<file path="src/rtl/keypad_pkg.sv">
// Shared definitions for the keypad matrix scanner: matrix geometry,
// scan-result encoding, debounce FSM states and small bit-counting helpers.
package keypad_pkg;

    localparam int ROWS  = 4;
    localparam int COLS  = 4;
    localparam int KEY_W = 4;
    localparam int ROW_W = 2;
    localparam int COL_W = 2;

    // Scan result is {none_flag, code}; the flag set means "no single key".
    localparam logic [KEY_W:0] NO_KEY = {1'b1, {KEY_W{1'b0}}};

    typedef enum logic [1:0] {
        IDLE     = 2'd0,
        DEBOUNCE = 2'd1,
        PRESSED  = 2'd2,
        RELEASE  = 2'd3
    } kp_state_t;

    // Number of set bits, saturated at 2 (only 0 / 1 / many matters).
    function automatic logic [1:0] hits_sat(input logic [COLS-1:0] v);
        logic [2:0] n;
        n = '0;
        for (int i = 0; i < COLS; i++) begin
            n = n + {2'b00, v[i]};
        end
        return (n >= 3'd2) ? 2'd2 : n[1:0];
    endfunction

    // Index of the lowest set bit (meaningful only when exactly one bit is set).
    function automatic logic [COL_W-1:0] low_idx(input logic [COLS-1:0] v);
        logic [COL_W-1:0] idx;
        idx = '0;
        for (int i = COLS - 1; i >= 0; i--) begin
            if (v[i]) begin
                idx = COL_W'(i);
            end
        end
        return idx;
    endfunction

endpackage

</file>
<file path="src/rtl/sync_2ff.sv">
// Two-flop synchroniser for the asynchronous column inputs. Resets to
// all-ones so an idle (pulled-up) matrix reads as "no key" from the start.
module sync_2ff
    import keypad_pkg::*;
#(
    parameter int W = COLS
) (
    input  logic         clk,
    input  logic         rst_n,
    input  logic [W-1:0] i_d,
    output logic [W-1:0] o_q
);

    logic [W-1:0] r_meta;
    logic [W-1:0] r_sync;

    // Two back-to-back flops; only r_sync is safe to use downstream.
    always_ff @(posedge clk or negedge rst_n) begin
        if (!rst_n) begin
            r_meta <= '1;
            r_sync <= '1;
        end else begin
            r_meta <= i_d;
            r_sync <= r_meta;
        end
    end

    assign o_q = r_sync;

endmodule

</file>
<file path="src/rtl/keypad_matrix_scanner.sv">
// 4x4 key matrix scanner: drives one row at a time, accumulates a full-scan
// result, debounces it over several scans and hands one key code per press
// to the consumer, held until acknowledged.
module keypad_matrix_scanner
    import keypad_pkg::*;
#(
    parameter int SCAN_DIV       = 16,
    parameter int DEBOUNCE_SCANS = 4
) (
    input  logic       clk,
    input  logic       rst_n,
    input  logic       ena,
    input  logic [3:0] col_sense,
    output logic [3:0] row_drive,
    output logic [3:0] key_code,
    output logic       key_valid,
    input  logic       key_ack,
    output logic       key_held,
    output logic       overrun
);

    localparam int DW = (SCAN_DIV > 1) ? $clog2(SCAN_DIV) : 1;
    localparam int CW = (DEBOUNCE_SCANS > 0) ? $clog2(DEBOUNCE_SCANS + 1) : 1;
    localparam logic [DW-1:0] DWELL_LAST = DW'(SCAN_DIV - 1);
    localparam logic [CW-1:0] CNT_ONE    = CW'(1);
    localparam logic [CW-1:0] CNT_LAST   = CW'(DEBOUNCE_SCANS);

    // Synchronised, active-high column hits
    logic [COLS-1:0]  w_cols;
    logic [COLS-1:0]  w_col_act;

    // Scan timer
    logic [ROW_W-1:0] r_row;
    logic [DW-1:0]    r_dwell;
    logic [ROWS-1:0]  r_row_drive;
    logic             w_sample;
    logic             w_scan_end;
    logic [ROW_W-1:0] w_row_next;

    // Per-scan accumulator
    logic [1:0]       r_hits;
    logic [KEY_W-1:0] r_cand;
    logic [1:0]       w_row_hits;
    logic [COL_W-1:0] w_row_col;
    logic [2:0]       w_tot_sum;
    logic [1:0]       w_tot;
    logic [KEY_W-1:0] w_tot_cand;
    logic [KEY_W:0]   w_scan_res;
    logic             w_res_none;
    logic [KEY_W-1:0] w_res_code;

    // Debounce FSM
    kp_state_t        r_state;
    logic [CW-1:0]    r_cnt;
    logic [CW-1:0]    w_cnt_inc;
    logic [KEY_W-1:0] r_code_q;
    logic             r_held;
    logic             w_event;
    logic [KEY_W-1:0] w_event_code;

    // Output register
    logic [KEY_W-1:0] r_key_code;
    logic             r_key_valid;
    logic             r_overrun;

    sync_2ff #(.W(COLS)) u_sync (
        .clk   (clk),
        .rst_n (rst_n),
        .i_d   (col_sense),
        .o_q   (w_cols)
    );

    assign w_col_act  = ~w_cols;
    assign w_sample   = ena && (r_dwell == DWELL_LAST);
    assign w_scan_end = w_sample && (r_row == ROW_W'(ROWS - 1));
    assign w_row_next = w_sample ? r_row + ROW_W'(1) : r_row;

    // Row dwell timer; row_drive follows the row it is about to scan so the
    // strobe and the row index change on the same edge.
    always_ff @(posedge clk or negedge rst_n) begin
        if (!rst_n) begin
            r_row       <= '0;
            r_dwell     <= '0;
            r_row_drive <= '1;
        end else if (!ena) begin
            r_row       <= '0;
            r_dwell     <= '0;
            r_row_drive <= '1;
        end else begin
            r_dwell     <= w_sample ? '0 : r_dwell + DW'(1);
            r_row       <= w_row_next;
            r_row_drive <= ~(ROWS'(1) << w_row_next);
        end
    end

    assign w_row_hits = hits_sat(w_col_act);
    assign w_row_col  = low_idx(w_col_act);
    assign w_tot_sum  = {1'b0, r_hits} + {1'b0, w_row_hits};
    assign w_tot      = (w_tot_sum >= 3'd2) ? 2'd2 : w_tot_sum[1:0];
    assign w_tot_cand = (w_row_hits == 2'd1) ? {r_row, w_row_col} : r_cand;
    assign w_scan_res = (w_tot == 2'd1) ? {1'b0, w_tot_cand} : NO_KEY;
    assign w_res_none = w_scan_res[KEY_W];
    assign w_res_code = w_scan_res[KEY_W-1:0];
    assign w_cnt_inc  = r_cnt + CNT_ONE;

    // Accumulate key hits across rows; the total is consumed at the row-3 sample.
    always_ff @(posedge clk or negedge rst_n) begin
        if (!rst_n) begin
            r_hits <= '0;
            r_cand <= '0;
        end else if (!ena) begin
            r_hits <= '0;
            r_cand <= '0;
        end else if (w_sample) begin
            if (w_scan_end) begin
                r_hits <= '0;
                r_cand <= '0;
            end else begin
                r_hits <= w_tot;
                r_cand <= w_tot_cand;
            end
        end
    end

    // A new press event fires only when a debounce run completes; returning
    // from RELEASE to PRESSED is the same press and stays silent.
    always_comb begin
        w_event      = 1'b0;
        w_event_code = r_code_q;
        if (w_scan_end && !w_res_none) begin
            case (r_state)
                IDLE: begin
                    if (DEBOUNCE_SCANS == 1) begin
                        w_event      = 1'b1;
                        w_event_code = w_res_code;
                    end
                end
                DEBOUNCE: begin
                    if ((w_res_code == r_code_q) && (w_cnt_inc == CNT_LAST)) begin
                        w_event = 1'b1;
                    end
                end
                default: ;
            endcase
        end
    end

    // Debounce FSM, stepped once per completed scan.
    always_ff @(posedge clk or negedge rst_n) begin
        if (!rst_n) begin
            r_state  <= IDLE;
            r_cnt    <= '0;
            r_code_q <= '0;
            r_held   <= 1'b0;
        end else if (!ena) begin
            r_state  <= IDLE;
            r_cnt    <= '0;
            r_code_q <= '0;
            r_held   <= 1'b0;
        end else if (w_scan_end) begin
            case (r_state)
                IDLE: begin
                    if (!w_res_none) begin
                        r_code_q <= w_res_code;
                        if (w_event) begin
                            r_state <= PRESSED;
                            r_cnt   <= '0;
                            r_held  <= 1'b1;
                        end else begin
                            r_state <= DEBOUNCE;
                            r_cnt   <= CNT_ONE;
                        end
                    end
                end
                DEBOUNCE: begin
                    if (w_res_none || (w_res_code != r_code_q)) begin
                        r_state <= IDLE;
                        r_cnt   <= '0;
                    end else if (w_event) begin
                        r_state <= PRESSED;
                        r_cnt   <= '0;
                        r_held  <= 1'b1;
                    end else begin
                        r_cnt <= w_cnt_inc;
                    end
                end
                PRESSED: begin
                    if (w_res_none) begin
                        if (DEBOUNCE_SCANS == 1) begin
                            r_state <= IDLE;
                            r_cnt   <= '0;
                            r_held  <= 1'b0;
                        end else begin
                            r_state <= RELEASE;
                            r_cnt   <= CNT_ONE;
                        end
                    end
                end
                RELEASE: begin
                    if (!w_res_none) begin
                        r_state <= PRESSED;
                        r_cnt   <= '0;
                    end else if (w_cnt_inc == CNT_LAST) begin
                        r_state <= IDLE;
                        r_cnt   <= '0;
                        r_held  <= 1'b0;
                    end else begin
                        r_cnt <= w_cnt_inc;
                    end
                end
                default: begin
                    r_state <= IDLE;
                    r_cnt   <= '0;
                    r_held  <= 1'b0;
                end
            endcase
        end
    end

    // Consumer handshake: load on event, drop (and flag) if the previous key
    // is still unacknowledged, clear on ack. Runs regardless of ena.
    always_ff @(posedge clk or negedge rst_n) begin
        if (!rst_n) begin
            r_key_code  <= '0;
            r_key_valid <= 1'b0;
            r_overrun   <= 1'b0;
        end else if (w_event) begin
            if (!r_key_valid || key_ack) begin
                r_key_code  <= w_event_code;
                r_key_valid <= 1'b1;
            end else begin
                r_overrun <= 1'b1;
            end
        end else if (key_ack && r_key_valid) begin
            r_key_valid <= 1'b0;
            r_overrun   <= 1'b0;
        end
    end

    assign row_drive = r_row_drive;
    assign key_code  = r_key_code;
    assign key_valid = r_key_valid;
    assign key_held  = r_held;
    assign overrun   = r_overrun;

endmodule

</file>
<file path="config.mk">
export PLATFORM = asap7
export DESIGN_NAME = keypad_matrix_scanner
export DESIGN_NICKNAME = d
export VERILOG_FILES = /design/src/rtl/keypad_pkg.sv /design/src/rtl/sync_2ff.sv /design/src/rtl/keypad_matrix_scanner.sv
export SDC_FILE = /design/constraint.sdc
export NUM_CORES = 1
export LEC_CHECK = 0
export CAP_MARGIN = 20
export CORE_MARGIN = 2
export CORE_UTILIZATION = 30
export CORNER = TC
export DETAILED_ROUTE_END_ITERATION = 10
export DONT_BUFFER_PORTS = 1
export PLACE_DENSITY = 0.55
export SLEW_MARGIN = 20
export SYNTH_ARGS = -nofsm -noshare
export SYNTH_HDL_FRONTEND = slang
export SYNTH_SLANG_ARGS = --single-unit
export TNS_END_PERCENT = 1
</file>
<file path="constraint.sdc">
# times in ps, capacitances in fF
create_clock -name clk -period 670 [get_ports clk]
set_clock_uncertainty 5 [all_clocks]
set_input_delay 201 -clock clk [delete_from_list [all_inputs] [get_ports clk]]
set_output_delay 201 -clock clk [all_outputs]
set_load 2 [all_outputs]
</file>
# Yosys cells after proc, flatten, opt, wreduce, memory -nomap -nowiden
# Index checks and enable logic that the tools add are counted.
[classes]
n_addsub = 7
n_lt_le_gt_ge = 2
n_eq_ne = 24
n_shift = 1
mux = 59
n_bitwise = 2
n_reduce_logical = 18
[ops]
columns = ["op", "count"]
rows = [
  ["4-bit 2-to-1 mux", 11],
  ["2-bit 2-to-1 mux", 20],
  ["3-bit 2-to-1 mux", 8],
  ["1-bit 2-to-1 mux", 16],
  ["3-bit != test (second input constant)", 5],
  ["3-bit case mux with 4 select lines", 1],
  ["2-bit by 1-bit != test with 1-bit output (second input constant)", 4],
  ["4-bit != test (second input constant)", 2],
  ["4-bit NOT", 2],
  ["2-bit case mux with 4 select lines", 1],
  ["2-bit by 1-bit equality test with 1-bit output (second input constant)", 3],
  ["2-bit equality test (second input constant)", 3],
  ["3-bit by 2-bit greater-or-equal comparator with 1-bit output (second input constant)", 2],
  ["2-bit AND reduction", 3],
  ["3-bit AND reduction", 2],
  ["6-bit AND reduction", 1],
  ["1-bit logical AND", 5],
  ["5-bit 2-to-1 mux", 1],
  ["5-bit AND reduction", 1],
  ["4-bit by 1-bit adder with 4-bit output (second input constant)", 1],
  ["4-bit equality test", 1],
  ["4-bit equality test (second input constant)", 1],
  ["2-bit != test (second input constant)", 2],
  ["4-bit by 1-bit != test with 1-bit output (second input constant)", 1],
  ["14 further kinds", 16],
]
[totals]
ff_bits = 40
in_bits = 8
output_inout_bits = 11
elab_cells = 127

# Longest topological paths before layout
# Gate-level depths: netlist of run 1.
[depth]
depth_word = 21
mapped_depth = 11
ltp_nobuf = 9

# Cells and area by module
# From an unflattened synthesis of run 1, not the netlist that was laid out.
[hier_totals]
hier_cells = 213
hier_area_um2 = 31.595
[modules_own_cells]
columns = ["module", "instances", "cells_each", "area_each_um2", "seq_area_each_um2"]
rows = [
  ["keypad_matrix_scanner", 1, 196, 27.935, 12.131],
  ["sync_2ff", 1, 17, 3.660, 3.033],
]

# Least setup slack after synthesis of run 1
# No wires, ideal clock.
[synth_timing]
kind = "reg-to-reg"
start = "register u_sync.r_sync[3], in the netlist u_sync.o_q[3]"
end = "register r_key_code[1], in the netlist key_code[1]"
setup_ps = 18.8
arrival_ps = 486.4
required_ps = 646.2
slack_ps = 159.8
path_stages_with_launch = 11
n_path_buf = 1
path_cell_list = "DFFASRHQNx1 > FAx1 > XNOR2x2 > NAND2x2 > OA31x2 > XNOR2x2 > OR5x1 > OR4x1 > BUFx6f > NAND2x1 > OA21x2"
[synth_between]
elab_chain_len = 15
elab_cells_between_ends = 23
cone_classes = "add/sub: 2; order compare: 2; eq/ne: 3; mux: 11; bitwise: 1; reduce/logical: 4"
[synth_lines]
columns = ["element", "line_no", "text"]
rows = [
  ["start: declaration", "sync_2ff.sv:15", "logic [W-1:0] r_sync;"],
  ["start signal: assignment", "sync_2ff.sv:24", "r_sync <= r_meta;"],
  ["4-bit NOT *", "keypad_matrix_scanner.sv:73", "assign w_col_act = ~w_cols;"],
  ["3-bit by 1-bit adder with 3-bit output", "keypad_pkg.sv:26", "n = n + {2'b00, v[i]};"],
  ["3-bit by 2-bit greater-or-equal comparator with 1-bit output", "keypad_pkg.sv:28", "return (n >= 3'd2) ? 2'd2 : n[1:0];"],
  ["2-bit 2-to-1 mux", "keypad_pkg.sv:28", ""],
  ["2-bit by 2-bit adder with 3-bit output", "keypad_matrix_scanner.sv:98", "assign w_tot_sum = {1'b0, r_hits} + {1'b0, w_row_hits};"],
  ["3-bit by 2-bit greater-or-equal comparator with 1-bit output", "keypad_matrix_scanner.sv:99", "assign w_tot = (w_tot_sum >= 3'd2) ? 2'd2 : w_tot_sum[1:0];"],
  ["2-bit 2-to-1 mux", "keypad_matrix_scanner.sv:99", ""],
  ["2-bit by 1-bit equality test with 1-bit output", "keypad_matrix_scanner.sv:101", "assign w_scan_res = (w_tot == 2'd1) ? {1'b0, w_tot_cand} : NO_KEY;"],
  ["5-bit 2-to-1 mux *", "keypad_matrix_scanner.sv:101", ""],
  ["4-bit equality test", "keypad_matrix_scanner.sv:139", "if ((w_res_code == r_code_q) && (w_cnt_inc == CNT_LAST)) begin"],
  ["1-bit logical AND", "keypad_matrix_scanner.sv:139", ""],
  ["1-bit 2-to-1 mux", "keypad_matrix_scanner.sv:139", ""],
  ["1-bit 2-to-1 mux", "keypad_matrix_scanner.sv:131", "case (r_state)"],
  ["1-bit 2-to-1 mux *", "keypad_matrix_scanner.sv:130", "if (w_scan_end && !w_res_none) begin"],
  ["2-bit AND reduction (no line) *", "-", ""],
  ["end signal: assignment", "keypad_matrix_scanner.sv:229", "r_key_code <= w_event_code;"],
  ["end: declaration", "keypad_matrix_scanner.sv:62", "logic [KEY_W-1:0] r_key_code;"],
]
# Mark *: on every way between the ends. The rest lies on a longest branch, timed or not.
# A chain may end at the register's enable or synchronous reset.

# Worst setup path after layout of run 1
[layout_timing]
start = "register u_sync.r_sync[1], in the netlist u_sync.o_q[1]"
end = "register r_key_code[3], in the netlist key_code[3]"
[layout_between]
elab_chain_len = 17
elab_cells_between_ends = 23
cone_classes = "add/sub: 4; order compare: 2; eq/ne: 3; mux: 9; bitwise: 1; reduce/logical: 4"
[layout_lines]
columns = ["element", "line_no"]
rows = [
  ["4-bit NOT *", "keypad_matrix_scanner.sv:73"],
  ["1-bit by 1-bit adder with 2-bit output", "keypad_pkg.sv:26"],
  ["2-bit by 1-bit adder with 3-bit output", "keypad_pkg.sv:26"],
  ["3-bit by 1-bit adder with 3-bit output", "keypad_pkg.sv:26"],
  ["3-bit by 2-bit greater-or-equal comparator with 1-bit output", "keypad_pkg.sv:28"],
  ["2-bit 2-to-1 mux", "keypad_pkg.sv:28"],
  ["2-bit by 2-bit adder with 3-bit output", "keypad_matrix_scanner.sv:98"],
  ["3-bit by 2-bit greater-or-equal comparator with 1-bit output", "keypad_matrix_scanner.sv:99"],
  ["2-bit 2-to-1 mux", "keypad_matrix_scanner.sv:99"],
  ["2-bit by 1-bit equality test with 1-bit output", "keypad_matrix_scanner.sv:101"],
  ["5-bit 2-to-1 mux *", "keypad_matrix_scanner.sv:101"],
  ["4-bit equality test", "keypad_matrix_scanner.sv:139"],
  ["1-bit logical AND", "keypad_matrix_scanner.sv:139"],
  ["1-bit 2-to-1 mux", "keypad_matrix_scanner.sv:139"],
  ["1-bit 2-to-1 mux", "keypad_matrix_scanner.sv:131"],
  ["1-bit 2-to-1 mux *", "keypad_matrix_scanner.sv:130"],
  ["2-bit AND reduction (no line) *", "-"],
]
# Marks and branches as above.

==> flow_summary.ini, run 1 <==
[timing]
drv_slew = 0
fmax_ghz = 1.706
hold_viol = 0
finalSetupViolations = 0
rsz0062_at_grt = false
worstMarginPinSlew_ps = 134.5
post-route-min-period_ps = 586.1
fin_crit_sh = 0.8748
fin_ws_ps = 83.90
maxSlewHeadroom = 0.5796
finalSetupTns_ps = 0

[worst_hold_path]
min_from = u_sync.r_meta[2]$_DFF_PN1_
hold_class = flop to flop

[clock_tree]
cts.sinks = 40
cts-hold-fix-buffers = 0
cts_buffers = 5
clk_latency_ps = 53
ctsLongestPathBuffers = 2
postCtsSetupBuffers = 0
cts_max_level = 2
clkTransAtPathRegs_ps = 35
root_buffer = BUFx2
ctsResizeCount = 0
cts_tree = done

[place]
hpwl_um = 423.7
io_buffers = 0
pre_cts_ws_ps = 93.11
place_congestion = 0.5590
dp_cells = 320

[die]
ios = 19
rows = 37
initial_core_util = 0.3099
die_h_um = 14.24
coreArea_um2 = 101.4
die_area_um2 = 202.7
die_x_um = 14.24

[setup_path]
slowest_delay_ps = 136
worst-path-buf-inv = 0
endpoint_kind = flop
cp_top_family = simple AND/OR/NAND/NOR gates
r2r_start = u_sync.o_q[1]$_DFF_PN1_
critPathLaunch = u_sync.o_q[1]$_DFF_PN1_
critPathLaunchType = flop
worstPathRequired_ps = 702
critPathArrivalTime_ps = 618
worstSetupPathType = flop to flop
cp_slowest_cell = FAx1
path_cells = FAx1, XNOR2x2, NAND2x2, OA31x2, XNOR2x2, OR5x1, OR4x1, NAND2x1, OA21x2
critPathMaxFanout = 8
cpMostUsedCell = XNOR2x2

[synth]
ys_ff_latch = 40
yosysWarnings = 1
synth_area_per_cell_um2 = 0.1462
synth_commonest_cells = DFFASRHQNx1, INVx1, NAND2x1
syn_area_um2 = 31.43
synth_top_area_cell = DFFASRHQNx1
synth-main-ff-cell = DFFASRHQNx1
synth_cells = 215
yosysUniqueCellTypes = 36
synth-async-reset-ratio = 1.000
synth.most_common_cell = DFFASRHQNx1
synth-seq-area-share = 0.4824
yosysTopAreaCellShare = 0.4824
yosys-top-cells-area = DFFASRHQNx1, INVx1, NAND2x1

[grt]
grt_overflow = 0
grt_start_max_net_pins = 41
grt_pass1_wl_um = 914
grt_usage = 0.03468
grt_pass1_vias = 1846

[routing]
drc = 0
via_per_inst = 6.364
drt_iter0_drc = 106
first_pass_iters = 4
routed_wl_um = 566
ant_nets = 0
vias = 2081
wl_per_cell_um = 1.731

[pwr]
p_per_area_nw_per_um2 = 3078
p_total_uw = 108.6
p_leak_uw = 0.02234
vdd_drop_max_uv = 818.1

[run_status]
run_status = completed

[cells_and_area]
num_antenna_cells = 0
area_delta_synth_final_pct = 12.25
final_layout_size_suffix_gt1_frac = 0.1700
instances_no_fill = 327
fin_nets = 262
n_fill_cell = 511
multi_input_area_um2 = 13.92
register_area_um2 = 15.16

[job]
max_cap_viol_count = 0
[through the flow]
step                utilization  area (µm²)  hold WS (ps)
CTS                      0.3479       35.28         40.07
finish                   0.3479       35.28         39.96
global placement         0.3409       34.57         41.81
global route             0.3479       35.28         40.79
floorplan                     -       33.14         41.63
detailed placement       0.3409       34.57         42.24
[flip-flops by register name, indices dropped and copies added (netlist names), 3 cells and up]
register / cells
key_code: 4
r_code_q: 4
row_drive: 4
u_sync.o_q: 4
r_cand: 4
r_cnt: 3
u_sync.r_meta: 4
r_dwell: 4
[power by group]
group | switching [µW] | leakage (µW) | internal [µW]
Sequential | 1.93 | 0.00652 | 48.8
Clock | 21.8 | 0.000819 | 17.6
Combinational | 11.0 | 0.0150 | 7.51
Total | 34.7 | 0.0223 | 73.9
[layout make-up]
cell class                 instances  share of cell area
sequential                        40              0.4298
tap                               74             0.06116
multi-input combinational        130              0.3946
inverter                          36             0.04463
tie                               40             0.04959
clock buffer                       7             0.02025
[cell usage in the layout, fill, tap and decap left out, types with 2 or more instances in the layout]
| master | n |
|---|---|
| AND3x1 | 13 |
| OA21x2 | 9 |
| OR3x1 | 11 |
| BUFx8 | 2 |
| OAI21x1 | 6 |
| AOI21x1 | 3 |
| TIEHIx1 | 40 |
| AO21x1 | 12 |
| INVx1 | 36 |
| NOR2x1 | 9 |
| AND2x2 | 4 |
| OA211x2 | 6 |
| OR2x2 | 4 |
| NAND2x1 | 16 |
| OR5x1 | 3 |
| BUFx2 | 5 |
| AND4x1 | 5 |
| OR4x1 | 2 |
| DFFASRHQNx1 | 40 |
| AOI211x1 | 2 |
| OAI22x1 | 6 |
| XOR2x2 | 2 |
| XNOR2x2 | 4 |
[layer usage]
metal | vias up | global-route usage | routed length [µm]
M4 | 15 | 0.01423 | 45
M7 | - | 0 | 0
M1 | 759 | - | -
M2 | 1199 | 0.08350 | 243
M5 | 0 | 0.007487 | 12
M6 | 0 | 0 | 0
M3 | 108 | 0.06449 | 264
[kinds of logic (layout without fill, tap and decap cells)]
kind of cell	count (synthesis)	in the layout	share of synthesized area
and+or+nand+nor	69	69	0.2008
AOI/OAI and AO/OA	52	52	0.1953
buffers and inverters	44	43	0.07328
DFF	40	40	0.4824
xor gates and xnor gates	7	7	0.03618
adders and majority gates	2	2	0.01067
other	1	40	0.001391
[path summary, 6_finish.rpt]
kind | endpoint | slack, ps | depth (start not counted)
max reg2reg | key_code[3]$_DFFE_PN0P_ | 84 | 9
min | u_sync.o_q[2]$_DFF_PN1_ | 40 | 1
min reg2reg | u_sync.o_q[2]$_DFF_PN1_ | 40 | 1
min in group asynchronous | key_valid$_DFFE_PN0P_ | 113 | 0
max in group asynchronous | u_sync.r_meta[3]$_DFF_PN1_ | 511 | 0
max | key_code[3]$_DFFE_PN0P_ | 84 | 9
Power figures use the tool's default switching activity.
==> run 2, diff against run 1 <==
- BUFFER_PORTS_ARGS: default -> -buffer_cell BUFx4_ASAP7_75t_R
- DONT_BUFFER_PORTS: 1 -> default
- PLACE_DENSITY: 0.55 -> 0.57
- clock period: 670 -> 589 ps (I/O delays scaled with it)
==> run 2 against run 1 <==
Sequential cell count did not move. Critical path depth unchanged. Clock power rose by 20%. Maximum frequency rose by 9.4%. First-iteration DRC count fell by 37%. Utilization up 2.1 points. Cell count increased by 6.7%. Global-route usage barely moved. Non-clock buffer count up 21. Sequential share of layout area decreased by 2.5 points. Sequential power increased by 14%.
==> flow_summary.ini, run 2 (synthesis gave the netlist of run 1 again) <==
[timing]
maxSlewHeadroom = 0.6171
finalSetupTns_ps = 0
finalSetupViolations = 0
post-route-min-period_ps = 535.9
worstMarginPinSlew_ps = 122.5
rsz0062_at_grt = false
fin_crit_sh = 0.9098
fmax_ghz = 1.866
hold_viol = 0
drv_slew = 0

[die]
die_h_um = 14.24
die_x_um = 14.24
ios = 19
initial_core_util = 0.3099
die_area_um2 = 202.7
coreArea_um2 = 101.4
rows = 37

[cells_and_area]
area_delta_synth_final_pct = 19.16
fin_nets = 283
num_antenna_cells = 0
fin_util = 0.3693
final_layout_size_suffix_gt1_frac = 0.2364
mostFrequentLayoutCells = DFFASRHQNx1, TIEHIx1, INVx1, BUFx4, NAND2x1

[clock_tree]
cts.sinks = 40
ctsResizeCount = 0
postCtsSetupBuffers = 0
clk_latency_ps = 54
cts_buffers = 5
cts-hold-fix-buffers = 0
clkTransAtPathRegs_ps = 37
root_buffer = BUFx2
cts_max_level = 2
cts_tree = done
ctsLongestPathBuffers = 2

[setup_path]
worstPathRequired_ps = 623
critPathLaunchType = flop
critPathMaxFanout = 8
worstSetupPathType = flop to flop
critPathArrivalTime_ps = 570
endpoint_kind = flop

[routing]
routed_wl_um = 556
drt_iter0_drc = 67
via_per_inst = 5.989
ant_nets = 0
first_pass_iters = 2
drc = 0
wl_per_cell_um = 1.593
vias = 2090

[run_status]
run_status = completed

[grt]
grt_usage = 0.03483
grt_overflow = 0
grt_pass1_vias = 1965
grt_pass1_wl_um = 927
grt_start_max_net_pins = 41

[pwr]
p_leak_uw = 0.02586
p_per_area_nw_per_um2 = 3499
vdd_drop_max_uv = 858.5

[job]
max_cap_viol_count = 0

[place]
io_buffers = 18
hpwl_um = 415.4
place_congestion = 0.5811

[worst_hold_path]
hold_class = flop to flop
==> run 2: final cells by class <==
type                            instances  area (µm²)
Clock buffer                            7      0.7144
Clock inverter                          1     0.07290
Fill cell                             493       63.96
Inverter                               36       1.575
Multi-Input combinational cell        130       13.92
Sequential cell                        40       15.16
Tap cell                               74       2.158
Tie cell                               40       1.750
Timing Repair Buffer                   21       2.100
==> run 2: critical path, stage by stage (launching register included) <==
cell and delay (ps):
DFFASRHQNx1 82, FAx1 103, XNOR2x2 60, NAND2x2 26, OA31x2 43, XNOR2x2 38, OR5x1 51, OR4x1 65
NAND2x1 21, OA21x2 24
==> run 2: report_power, final <==
part	total [µW]	switching (µW)	internal (µW)
Clock	47.2	26.5	20.7
Combinational	26.2	15.2	11.0
Sequential	57.6	2.21	55.4
==> run 2: path summary, 6_finish.rpt <==
check                                           start                         end  cells past startpoint  slack (ps)
max                           u_sync.o_q[0]$_DFF_PN1_     key_code[3]$_DFFE_PN0P_                      9          53
min                        u_sync.r_meta[1]$_DFF_PN1_     u_sync.o_q[1]$_DFF_PN1_                      1          39
max reg2reg                   u_sync.o_q[0]$_DFF_PN1_     key_code[3]$_DFFE_PN0P_                      9          53
min reg2reg                u_sync.r_meta[1]$_DFF_PN1_     u_sync.o_q[1]$_DFF_PN1_                      1          39
max in group asynchronous                       rst_n  u_sync.r_meta[1]$_DFF_PN1_                      1         386
min in group asynchronous                       rst_n     r_code_q[2]$_DFFE_PN0P_                      1         128
==> run 2: through the flow <==
| step | total power, µW | hold slack [ps] | setup WS (ps) | cell area [µm²] | std cells |
|---|---|---|---|---|---|
| 2_1_floorplan | 80.01 | 41.63 | 78.77 | 33.14 | 254 |
| 4_1_cts | 131.7 | 39.53 | 16.93 | 37.37 | 348 |
| 5_1_grt | 136.8 | 40.14 | 31.56 | 37.46 | 349 |
| 3_3_place_gp | 85.43 | 41.72 | 32.27 | 36.58 | 340 |
| 6_report | 131.0 | 39.48 | 53.12 | 37.46 | 349 |
| 3_5_place_dp | 85.60 | 42.11 | 25.89 | 36.58 | 340 |
==> run 2: per-layer routing <==
layer	part of all wire	routed length, µm	vias to the layer above	track usage
M1	-	-	802	-
M7	0	0	-	0
M2	0.42	233	1177	0.08002
M6	0	0	0	0
M3	0.46	258	101	0.06721
M5	0.016	9	0	0.007487
M4	0.099	55	10	0.01542
==> run 3, diff against run 2 <==
- REMOVE_ABC_BUFFERS: default -> 1
==> run 3 against run 2 <==
Hold slack lost 0.19 ps. Sequential cell count did not move. Register-to-register slack worse by 3 ps. Critical path depth unchanged. Maximum frequency down 0.57%. Wire length rose by 0.90%. Combinational power about the same. Global-route usage barely moved. Sequential share of layout area rose by 0.079 points. Cell count is the same. Die area did not move. Setup slack got worse by 3.1 ps. Largest cell class unchanged.
==> flow_summary.ini, run 3 (synthesis gave the netlist of run 1 again) <==
[place]
place_area_um2 = 36.58
io_buffers = 18
place_congestion = 0.5534
hpwl_um = 414.3

[cells_and_area]
fin_util = 0.3686
fin_area_um2 = 37.38
area_delta_synth_final_pct = 18.93
mostFrequentLayoutCells = DFFASRHQNx1, TIEHIx1, INVx1, BUFx4, NAND2x1
fin_nets = 283
final_layout_size_suffix_gt1_frac = 0.2364
num_antenna_cells = 0

[grt]
grt_usage = 0.03508
grt_overflow = 0
grt_start_max_net_pins = 41
grt_pass1_vias = 1917
grt_util_m4 = 0.01245
grt_pass1_wl_um = 935
grt_use_m2 = 0.08560
gr-max-usage-layer = M2
grtUsagem3 = 0.06449

[timing]
hold_viol = 0
fin_crit_sh = 0.9150
post-route-min-period_ps = 538.9
hold_ws_ps = 39.29
fmax_ghz = 1.856
worstMarginPinSlew_ps = 125.0
drv_slew = 0
finalSetupViolations = 0
finalSetupTns_ps = 0
rsz0062_at_grt = false
maxSlewHeadroom = 0.6092

[worst_hold_path]
hold_class = flop to flop
min_from = u_sync.r_meta[0]$_DFF_PN1_

[pwr]
p_leak_uw = 0.02575
p_total_uw = 128.6
p_per_area_nw_per_um2 = 3441
vdd_drop_max_uv = 1178

[run_status]
run_status = completed

[clock_tree]
cts-hold-fix-buffers = 0
cts.sinks = 40
ctsLongestPathBuffers = 2
root_buffer = BUFx2
clkTransAtPathRegs_ps = 40
ctsResizeCount = 0
cts_buffers = 5
cts_max_level = 2
cts_tree = done
clk_latency_ps = 56

[routing]
via_per_inst = 5.963
drc = 0
ant_nets = 0
routed_wl_um = 561
vias = 2081
first_pass_iters = 3
wl_per_cell_um = 1.607
drt_iter0_drc = 70

[setup_path]
endpoint_kind = flop
critPathLaunchType = flop
r2r_start = u_sync.o_q[0]$_DFF_PN1_
cpMostUsedCell = OR5x1
worstPathRequired_ps = 623
critPathLaunch = u_sync.o_q[0]$_DFF_PN1_
cp_slowest_cell = FAx1
slowest_delay_ps = 110
path_cells = FAx1, XOR2x2, OR5x1, AO22x2, XNOR2x1, OR5x1, OR4x1, NAND2x1, OA21x2
critPathArrivalTime_ps = 573
worstSetupPathType = flop to flop
critPathMaxFanout = 8

[die]
die_area_um2 = 202.7
rows = 37
coreArea_um2 = 101.4
ios = 19
initial_core_util = 0.3099
die_h_um = 14.24
die_x_um = 14.24

[job]
max_cap_viol_count = 0
## run 3: cell count changes in the layout (fill, tap and decap cells not counted)
cell / delta
BUFx8: -1
INVx3: -1
INVx4: +2
## run 3: repair_timing
item / in CTS / in global routing
hold endpoints to repair: 0 / 0
setup endpoints to repair: 0 / 2
setup buffers: 0 / 1
## run 3: worst paths after layout
| check | slack [ps] | endpoint | depth (start not counted) |
|---|---|---|---|
| max in group asynchronous | 389 | row_drive[0]$_DFF_PN1_ | 1 |
| setup / recovery | 50 | key_code[0]$_DFFE_PN0P_ | 9 |
| hold reg to reg | 39 | u_sync.o_q[0]$_DFF_PN1_ | 1 |
| hold / removal | 39 | u_sync.o_q[0]$_DFF_PN1_ | 1 |
| min in group asynchronous | 128 | r_hits[1]$_DFFE_PN0P_ | 1 |
| setup reg to reg | 50 | key_code[0]$_DFFE_PN0P_ | 9 |
## run 3: stage by stage
| step | std cells | setup slack, ps |
|---|---|---|
| floorplan | 246 | 47.06 |
| global placement | 340 | 39.55 |
| detailed placement | 340 | 28.44 |
| CTS | 348 | 16.82 |
| global route | 349 | 32.54 |
| finish | 349 | 50.06 |
## run 3: layout make-up
class | instances | area, µm²
Clock buffer | 6 | 0.5395
Clock inverter | 2 | 0.1750
Fill cell | 496 | 64.04
Inverter | 36 | 1.575
Multi-Input combinational cell | 130 | 13.92
Sequential cell | 40 | 15.16
Tap cell | 74 | 2.158
Tie cell | 40 | 1.750
Timing Repair Buffer | 21 | 2.100
## run 3: where the power goes
part / internal [µW] / switching, µW / total, µW
Sequential: 55.4 / 2.24 / 57.6
Clock: 16.0 / 28.7 / 44.8
Combinational: 11.0 / 15.3 / 26.3
## run 3: layer usage
metal,vias to the layer above,routed length (µm)
M1,802,-
M5,0,11
M2,1178,246
M7,-,0
M6,0,0
M3,89,253
M4,12,49
## run 3: critical path: cells and delay by family, from the launching register on
family / cells / cell delay, ps
and+or+nand+nor: 4 / 193
DFF: 1 / 83
xor gates and xnor gates: 2 / 71
AOI/OAI and AO/OA: 2 / 58
adders and majority gates: 1 / 110
